<file path="src/rtl/hazard_ctrl.sv">
`default_nettype none
// ============================================================================
// hazard_ctrl
//   Stall/flush/forwarding controller for the 5-stage pipeline, with an
//   MDU hold sequencer and a saturating stall-cycle counter.
// Revision: 1.0
// ============================================================================
module hazard_ctrl #(
    parameter int MDU_LAT = 4,
    parameter int CNTW    = 32
) (
    input  logic            clk_i,
    input  logic            reset_i,
    input  logic [4:0]      rs_d5,
    input  logic [4:0]      rt_d5,
    input  logic [4:0]      rs_e5,
    input  logic [4:0]      rt_e5,
    input  logic [4:0]      write_reg_e5,
    input  logic [4:0]      write_reg_m5,
    input  logic [4:0]      write_reg_w5,
    input  logic            enable_wreg_e,
    input  logic            enable_wreg_m,
    input  logic            enable_wreg_w,
    input  logic            mem_to_reg_e,
    input  logic            pc_src_e,
    input  logic            mdu_start_e,
    input  logic            perf_clr_i,
    output logic            stall_f,
    output logic            stall_d,
    output logic            stall_e,
    output logic            flush_d,
    output logic            flush_e,
    output logic            flush_m,
    output logic [1:0]      fwd_a_e2,
    output logic [1:0]      fwd_b_e2,
    output logic            mdu_busy_o,
    output logic            mdu_done_o,
    output logic [CNTW-1:0] stall_cnt_o
);

    typedef enum logic [0:0] {
        RUN = 1'b0,
        MDU = 1'b1
    } state_t;

    // The launch cycle is spent in RUN and the release cycle at cnt==0,
    // so the down-counter covers the remaining MDU_LAT-2 stalled cycles.
    localparam logic [7:0]      CNT_INIT = 8'(MDU_LAT - 2);
    localparam logic [CNTW-1:0] CNT_MAX  = '1;
    localparam logic [CNTW-1:0] CNT_ONE  = CNTW'(1);

    state_t     state;
    state_t     state_nxt;
    logic [7:0] cnt;
    logic [7:0] cnt_nxt;
    logic       mdu_stall;
    logic       load_use;

    function automatic logic [1:0] fwd_sel(
        input logic [4:0] src,
        input logic       en_m,
        input logic [4:0] wr_m,
        input logic       en_w,
        input logic [4:0] wr_w
    );
        logic [1:0] sel;
        sel = 2'b00;
        if (en_m && (wr_m != 5'd0) && (wr_m == src)) begin
            sel = 2'b10;
        end else if (en_w && (wr_w != 5'd0) && (wr_w == src)) begin
            sel = 2'b01;
        end
        return sel;
    endfunction

    always_ff @(posedge clk_i or posedge reset_i) begin
        if (reset_i) begin
            state <= RUN;
            cnt   <= 8'd0;
        end else begin
            state <= state_nxt;
            cnt   <= cnt_nxt;
        end
    end

    always_comb begin
        state_nxt  = state;
        cnt_nxt    = cnt;
        mdu_stall  = 1'b0;
        mdu_done_o = 1'b0;
        case (state)
            RUN: begin
                // A simultaneous taken branch squashes the MDU op instead.
                if (mdu_start_e && !pc_src_e) begin
                    mdu_stall = 1'b1;
                    cnt_nxt   = CNT_INIT;
                    state_nxt = MDU;
                end
            end
            MDU: begin
                if (cnt != 8'd0) begin
                    mdu_stall = 1'b1;
                    cnt_nxt   = cnt - 8'd1;
                end else begin
                    mdu_done_o = 1'b1;
                    state_nxt  = RUN;
                end
            end
            default: begin
                state_nxt = RUN;
                cnt_nxt   = 8'd0;
            end
        endcase
        if (reset_i) begin
            mdu_stall  = 1'b0;
            mdu_done_o = 1'b0;
        end
    end

    assign load_use = mem_to_reg_e && enable_wreg_e && (write_reg_e5 != 5'd0) &&
                      ((write_reg_e5 == rs_d5) || (write_reg_e5 == rt_d5));

    always_comb begin
        stall_f  = 1'b0;
        stall_d  = 1'b0;
        stall_e  = 1'b0;
        flush_d  = 1'b0;
        flush_e  = 1'b0;
        flush_m  = 1'b0;
        fwd_a_e2 = 2'b00;
        fwd_b_e2 = 2'b00;
        if (!reset_i) begin
            fwd_a_e2 = fwd_sel(rs_e5, enable_wreg_m, write_reg_m5, enable_wreg_w, write_reg_w5);
            fwd_b_e2 = fwd_sel(rt_e5, enable_wreg_m, write_reg_m5, enable_wreg_w, write_reg_w5);
            if (mdu_stall) begin
                // EX holds the MDU op; MEM receives bubbles meanwhile.
                stall_f = 1'b1;
                stall_d = 1'b1;
                stall_e = 1'b1;
                flush_m = 1'b1;
            end else if (pc_src_e) begin
                flush_d = 1'b1;
                flush_e = 1'b1;
            end else if (load_use) begin
                stall_f = 1'b1;
                stall_d = 1'b1;
                flush_e = 1'b1;
            end
        end
    end

    assign mdu_busy_o = (state == MDU);

    always_ff @(posedge clk_i or posedge reset_i) begin
        if (reset_i) begin
            stall_cnt_o <= '0;
        end else if (perf_clr_i) begin
            stall_cnt_o <= '0;
        end else if (stall_d && (stall_cnt_o != CNT_MAX)) begin
            stall_cnt_o <= stall_cnt_o + CNT_ONE;
        end
    end

endmodule
`default_nettype wire
</file>
<file path="config.mk">
export PLATFORM = asap7
export DESIGN_NAME = hazard_ctrl
export DESIGN_NICKNAME = d
export VERILOG_FILES = /design/src/rtl/hazard_ctrl.sv
export SDC_FILE = /design/constraint.sdc
export NUM_CORES = 1
export LEC_CHECK = 0
export ABC_AREA = 0
export BUFFER_PORTS_ARGS = -buffer_cell BUFx2_ASAP7_75t_R
export CORE_ASPECT_RATIO = 1.75
export CORE_MARGIN = 2
export CORE_UTILIZATION = 59
export CORNER = TC
export DETAILED_ROUTE_END_ITERATION = 10
export GPL_TIMING_DRIVEN = 1
export PLACE_DENSITY = 0.87
export SLEW_MARGIN = 20
export SYNTH_ARGS = -nofsm -noshare
export SYNTH_HDL_FRONTEND = slang
export SYNTH_SLANG_ARGS = --single-unit
</file>
<file path="constraint.sdc">
# times in ps, capacitances in fF
create_clock -name clk_i -period 725 [get_ports clk_i]
set_clock_uncertainty 15 [all_clocks]
set_input_delay 72.5 -clock clk_i [delete_from_list [all_inputs] [get_ports clk_i]]
set_output_delay 72.5 -clock clk_i [all_outputs]
set_load 5 [all_outputs]
</file>
* Yosys cells after proc, flatten, opt, wreduce, memory -nomap -nowiden *
Index checks and enable logic that the tools add are counted.
W data, S select, Z words.

cells by class
  add/sub/neg operators = 2
  multipliers = 0
  divide/modulo/power cells = 0
  order comparisons = 0
  equal/unequal tests = 9
  shifts and indexed selects = 0
  mux-type cells = 30
  bitwise logic cells = 1
  reductions and logical operators = 19

operators by type and width
  kind                     number
  $mux W32                 2
  $add A32 B1 Y32 const B  1
  $ne A32 B32 Y1 const B   1
  $eq A5 B5 Y1             6
  $mux W1                  20
  $mux W8                  2
  $pmux W8 S2              1
  $reduce_bool A5 Y1       3
  $logic_and A1 B1 Y1      11
  $mux W2                  4
  $reduce_bool A8 Y1       1
  $sub A8 B1 Y8 const B    1
  $ne A2 B1 Y1 const B     1
  $ne A2 B2 Y1 const B     1
  $pmux W1 S2              1
  $reduce_and A2 Y1        1
  $reduce_bool A2 Y1       1
  $logic_not A1 Y1         1
  $logic_or A1 B1 Y1       1
  $not A1 Y1               1

word-level totals
  register bits = 41
  latch bits = 0
  RAM bits = 0
  memory bits (read-only) = 0
  input bits = 44
  logic and storage cells = 64
  memories kept = 0

* Depth between registers and ports, before layout *
  word-level depth = 10
  depth in mapped cells = 9

* Least setup slack after synthesis *
Ideal clock, no wire load.

  path kind = input to output
  start point = input reset_i
  end point = output stall_f
  arrival time = 354.1 ps
  data required time = 637.5 ps
  setup slack = 283.4 ps
  stages on the path = 5
  path buffers = 2
  cell sequence = INVx1 -> OAI21x1 -> INVx1 -> BUFx3 -> BUFx2

between the ends
  word-level cells in the longest chain between the ends = 3

RTL lines
  item         line  RTL
  from (decl)  13    input logic reset_i,
  $mux W1      114   if (reset_i) begin
  $mux W1      --
  $mux W1 *    --
  to (decl)    28    output logic stall_f,

Mark *: on every way between the ends. The rest lies on a longest branch, timed or not.

* Worst setup path after layout *
  start point = register state, in the netlist mdu_busy_o
  end point = output stall_d

between the ends
  word-level cells in the longest chain between the ends = 5

RTL lines
  item                    line  RTL
  from (decl)             52    state_t state;
  from (signal assigned)  81    state <= state_nxt;
  $not A1 Y1              --
  $pmux W1 S2 *           --
  named net state_nxt     53    state_t state_nxt;
  $mux W1 *               114
  $mux W1 *               135   if (mdu_stall) begin
  $mux W1 *               132   if (!reset_i) begin
  to (decl)               29    output logic stall_d,

Mark *: on every way through the listed nets, which the timed path passes. The rest lies on a longest branch.

==> run_summary.xml <==
<?xml version="1.0" encoding="UTF-8"?>
<metrics>
  <group name="cells_and_area">
    <metric name="layout_commonest_cell" unit="">BUFx2_ASAP7_75t_R</metric>
    <metric name="final_cell_area" unit="um^2">56.1</metric>
    <metric name="num-fill-cells" unit="">420</metric>
    <metric name="final_core_util" unit="%">75.1</metric>
    <metric name="antenna_cells_inserted" unit="">0</metric>
    <metric name="final_cells" unit="">547</metric>
    <metric name="final_cell_mix" unit="">BUFx2_ASAP7_75t_R (88), INVx1_ASAP7_75t_R (45), DFFASRHQNx1_ASAP7_75t_R (41), TIEHIx1_ASAP7_75t_R (41)</metric>
    <metric name="nets" unit="">507</metric>
    <metric name="synth_to_layout_area_growth" unit="%">21.4</metric>
    <metric name="final_layout_size_suffix_gt1_share" unit="%">38.0</metric>
  </group>
  <group name="pwr">
    <metric name="power_frac_clock" unit="%">21.1</metric>
    <metric name="power_density" unit="nW/um^2">3360</metric>
    <metric name="totalPowerFinal" unit="mW">0.189</metric>
    <metric name="vdd_drop_max" unit="mV">1.75</metric>
    <metric name="p_comb_share" unit="%">47.6</metric>
    <metric name="seqPwrFrac" unit="%">31.3</metric>
    <metric name="power.internal" unit="mW">0.103</metric>
    <metric name="leakage_component_of_the_power" unit="nW">41.1</metric>
    <metric name="switching_power" unit="mW">0.0851</metric>
    <metric name="switching_share" unit="%">45.1</metric>
  </group>
  <group name="die">
    <metric name="initial_utilization" unit="%">61.9</metric>
    <metric name="core_area" unit="um^2">74.7</metric>
    <metric name="row_count" unit="">42</metric>
    <metric name="die-height" unit="um">15.7</metric>
    <metric name="floorplan.die.width" unit="um">10.7</metric>
    <metric name="pin_count" unit="">88</metric>
    <metric name="area_enclosed_by_the_die_boundary" unit="um^2">168</metric>
  </group>
  <group name="grt">
    <metric name="overflow" unit="">0</metric>
    <metric name="grt_pass1_vias" unit="">3573</metric>
    <metric name="grt_start_max_net_pins" unit="">46</metric>
    <metric name="grt_first_pass_wirelength" unit="um">1760</metric>
    <metric name="groute.usage.overall" unit="%">8.03</metric>
  </group>
  <group name="drt">
    <metric name="topRoutingLayerUsed" unit="">M5</metric>
    <metric name="wl_m2" unit="um">325</metric>
    <metric name="antenna_left" unit="">0</metric>
    <metric name="initialDrtViolationCount" unit="">68</metric>
    <metric name="wire_per_inst" unit="um">2.05</metric>
    <metric name="dr.pass1.iters" unit="">4</metric>
    <metric name="route.detailed.drc" unit="">0</metric>
    <metric name="num_vias" unit="">3736</metric>
    <metric name="wl_m4" unit="um">100</metric>
    <metric name="route.detailed.vias_per_inst" unit="">6.83</metric>
    <metric name="drt-total-wl" unit="um">1120</metric>
    <metric name="routed-wl-m3" unit="um">616</metric>
  </group>
  <group name="sta">
    <metric name="period_share" unit="%">72.5</metric>
    <metric name="rsz_0062_raised_after_global_routing" unit="">false</metric>
    <metric name="final.setup.tns" unit="ps">0</metric>
    <metric name="transition_at_the_pin_with_the_smallest_max_transition_slack" unit="ps">207</metric>
    <metric name="finalHoldWorstSlack" unit="ps">44.2</metric>
    <metric name="timing.final.crit_period" unit="ps">525</metric>
    <metric name="timing.final.max_slew_violations" unit="">0</metric>
    <metric name="setup_viol" unit="">0</metric>
    <metric name="maxClockFrequency" unit="GHz">1.90</metric>
    <metric name="setup_ws" unit="ps">200</metric>
    <metric name="timing.final.hold_violations" unit="">0</metric>
    <metric name="remaining_max_slew_budget_at_the_tightest_pin" unit="%">35.3</metric>
  </group>
  <group name="cts">
    <metric name="worst_skew_pair.late_latency" unit="ps">57</metric>
    <metric name="cts_inserted_buffers" unit="">5</metric>
    <metric name="cts.sinks" unit="">41</metric>
    <metric name="tritoncts" unit="">done</metric>
    <metric name="clk_path_buf_depth" unit="">2</metric>
    <metric name="holdBufCountCts" unit="">0</metric>
    <metric name="root_buffer" unit="">BUFx4_ASAP7_75t_R</metric>
    <metric name="cts.repair.resized" unit="">0</metric>
    <metric name="cts_setup_buffers" unit="">0</metric>
    <metric name="cts_max_level" unit="">2</metric>
    <metric name="clkTransAtPathRegs" unit="ps">23</metric>
  </group>
  <group name="run">
    <metric name="drv.max_cap_violation_count" unit="">0</metric>
  </group>
  <group name="worst_setup_path">
    <metric name="critical_path_class" unit="">reg -&gt; out</metric>
    <metric name="critical_path.endpoint_type" unit="">primary output</metric>
    <metric name="r2r_slack" unit="ps">268</metric>
    <metric name="worstPathRequired" unit="ps">638</metric>
    <metric name="cells_along_the_critical_path" unit="">INVx3 -&gt; AND5x2 -&gt; NOR2x2 -&gt; OAI21x1 -&gt; INVx1 -&gt; BUFx2</metric>
    <metric name="setup.worst_path.start_class" unit="">register</metric>
    <metric name="arrival" unit="ps">438</metric>
    <metric name="reg2reg_from" unit="">mdu_busy_o</metric>
    <metric name="critical-path-max-stage-delay" unit="ps">100</metric>
    <metric name="worst_path_fanout_max" unit="">27</metric>
    <metric name="worst_path_max_delay_cell" unit="">DFFASRHQNx1_ASAP7_75t_R</metric>
    <metric name="crit-reg2reg-capture" unit="">stall_cnt_o[7]</metric>
    <metric name="r2r.worst_path.cells" unit="">8</metric>
  </group>
  <group name="worst_hold_path">
    <metric name="hold_path_sink" unit="">stall_cnt_o[22]</metric>
    <metric name="hp-start" unit="">perf_clr_i</metric>
    <metric name="min_delay_path_depth" unit="">2</metric>
    <metric name="timing.hold.worst.class" unit="">in -&gt; reg</metric>
  </group>
  <group name="yosys">
    <metric name="netlist_instances" unit="">345</metric>
    <metric name="synth.ff_latch_count" unit="">41</metric>
    <metric name="synthesis.area" unit="um^2">46.2</metric>
    <metric name="synth.lib_cells_used.distinct" unit="">36</metric>
    <metric name="synthesis.area_per_instance" unit="um^2">0.134</metric>
    <metric name="synth-seq-area-share" unit="%">33.6</metric>
    <metric name="yosysWarnings" unit="">1</metric>
  </group>
  <group name="placed_design">
    <metric name="globalplace.congestion" unit="">0.618</metric>
    <metric name="dp.cells" unit="">540</metric>
    <metric name="detailed_placement_hpwl" unit="um">882</metric>
    <metric name="place.port_buffers" unit="">87</metric>
    <metric name="postPlaceCellArea" unit="um^2">55.3</metric>
    <metric name="dp_worst_setup_slack" unit="ps">268</metric>
  </group>
  <group name="status">
    <metric name="status" unit="">complete, no violations</metric>
  </group>
</metrics>
-- critical path: cells and delay by family (launching register included) --
kind / cells / cell delay, ps
buf+inv: 3 / 168
flops: 1 / 100
simple gates: 2 / 80
compound gates: 1 / 25
-- logic make-up (layout without fill, tap and decap cells) --
kind of cell	Yosys count	in the layout	share of synthesized area, %
DFF	41	41	33.6
xor gates and xnor gates	30	30	10.4
buffers and inverters	66	144	8.17
other	1	41	0.0946
AOI/OAI and AO/OA	69	69	18.1
and+or+nand+nor	138	138	29.6
-- routing by layer --
| metal | track usage [%] | vias up |
|---|---|---|
| M1 | - | 1407 |
| M2 | 14.3 | 1991 |
| M3 | 18.3 | 276 |
| M4 | 2.51 | 62 |
| M5 | 3.44 | 0 |
| M6 | 0 | 0 |
| M7 | 0 | - |
-- state kept, by name (all words and copies together), names as in the netlist --
register / count
mdu_busy_o: 1
cnt: 8
stall_cnt_o: 32
-- worst max-delay path by stage --
stage | from | endpoint | slack (ps) | depth (start not counted)
after global routing | mdu_busy_o | stall_f | 185 | 6
after CTS | mdu_busy_o | stall_d | 203 | 6
final | mdu_busy_o | stall_d | 200 | 6
after global placement | mdu_busy_o | stall_f | 273 | 6
after floorplan | reset_i | stall_f | 283 | 5
after detailed placement | mdu_busy_o | stall_f | 268 | 6
-- power groups by stage --
| stage | registers [mW] | clock network, mW | logic (mW) |
|---|---|---|---|
| floorplan | 0.0568 | 0 | 0.0787 |
| global placement | 0.0601 | 0 | 0.0886 |
| detailed placement | 0.0605 | 0 | 0.0897 |
| CTS | 0.0591 | 0.0397 | 0.0899 |
| global route | 0.0596 | 0.0420 | 0.0937 |
| finish | 0.0591 | 0.0397 | 0.0898 |
-- final cells by class --
class	instances	area [um^2]	area share, %
tap	84	2.45	4.37
inverter	47	2.10	3.74
clock buffer	7	0.758	1.35
sequential	41	15.5	27.7
timing repair buffer	90	6.60	11.8
tie	41	1.79	3.20
multi-input combinational	237	26.9	47.9
-- cells in the mapped netlist --
| cell | count | share of area, % |
|---|---|---|
| INVx1_ASAP7_75t_R | 46 | 4.4 |
| DFFASRHQNx1_ASAP7_75t_R | 41 | 34 |
| AO21x1_ASAP7_75t_R | 21 | 4.0 |
| NOR2x1_ASAP7_75t_R | 21 | 4.0 |
| XOR2x2_ASAP7_75t_R | 20 | 6.9 |
| AND3x1_ASAP7_75t_R | 18 | 3.4 |
| OR3x1_ASAP7_75t_R | 17 | 3.2 |
| OR4x1_ASAP7_75t_R | 16 | 3.5 |
| NAND2x1_ASAP7_75t_R | 13 | 2.5 |
| OA21x2_ASAP7_75t_R | 13 | 2.9 |
| OR5x1_ASAP7_75t_R | 13 | 3.3 |
| AND4x1_ASAP7_75t_R | 10 | 2.2 |
| BUFx2_ASAP7_75t_R | 10 | 1.6 |
| OAI21x1_ASAP7_75t_R | 10 | 2.5 |
| XNOR2x2_ASAP7_75t_R | 10 | 3.5 |
| OR2x2_ASAP7_75t_R | 8 | 1.5 |
| AOI21x1_ASAP7_75t_R | 7 | 1.8 |
| AND5x1_ASAP7_75t_R | 6 | 1.5 |
| AND2x2_ASAP7_75t_R | 5 | 0.95 |
| BUFx3_ASAP7_75t_R | 5 | 0.95 |
| OA211x2_ASAP7_75t_R | 5 | 1.3 |
| OA31x2_ASAP7_75t_R | 5 | 2.4 |
| AOI211x1_ASAP7_75t_R | 4 | 1.5 |
| AO31x2_ASAP7_75t_R | 3 | 1.5 |
| OR4x2_ASAP7_75t_R | 3 | 0.76 |
| BUFx4f_ASAP7_75t_R | 2 | 0.50 |
| BUFx6f_ASAP7_75t_R | 2 | 0.63 |
| NOR3x1_ASAP7_75t_R | 2 | 0.69 |
| OR2x4_ASAP7_75t_R | 2 | 0.50 |
| AND5x2_ASAP7_75t_R | 1 | 0.63 |
| AOI22x1_ASAP7_75t_R | 1 | 0.32 |
| INVx3_ASAP7_75t_R | 1 | 0.16 |
| NAND3x1_ASAP7_75t_R | 1 | 0.35 |
| NOR2x2_ASAP7_75t_R | 1 | 0.32 |
| OR5x2_ASAP7_75t_R | 1 | 0.28 |
| TIEHIx1_ASAP7_75t_R | 1 | 0.095 |
No activity file was read; power rests on OpenSTA's default activity.
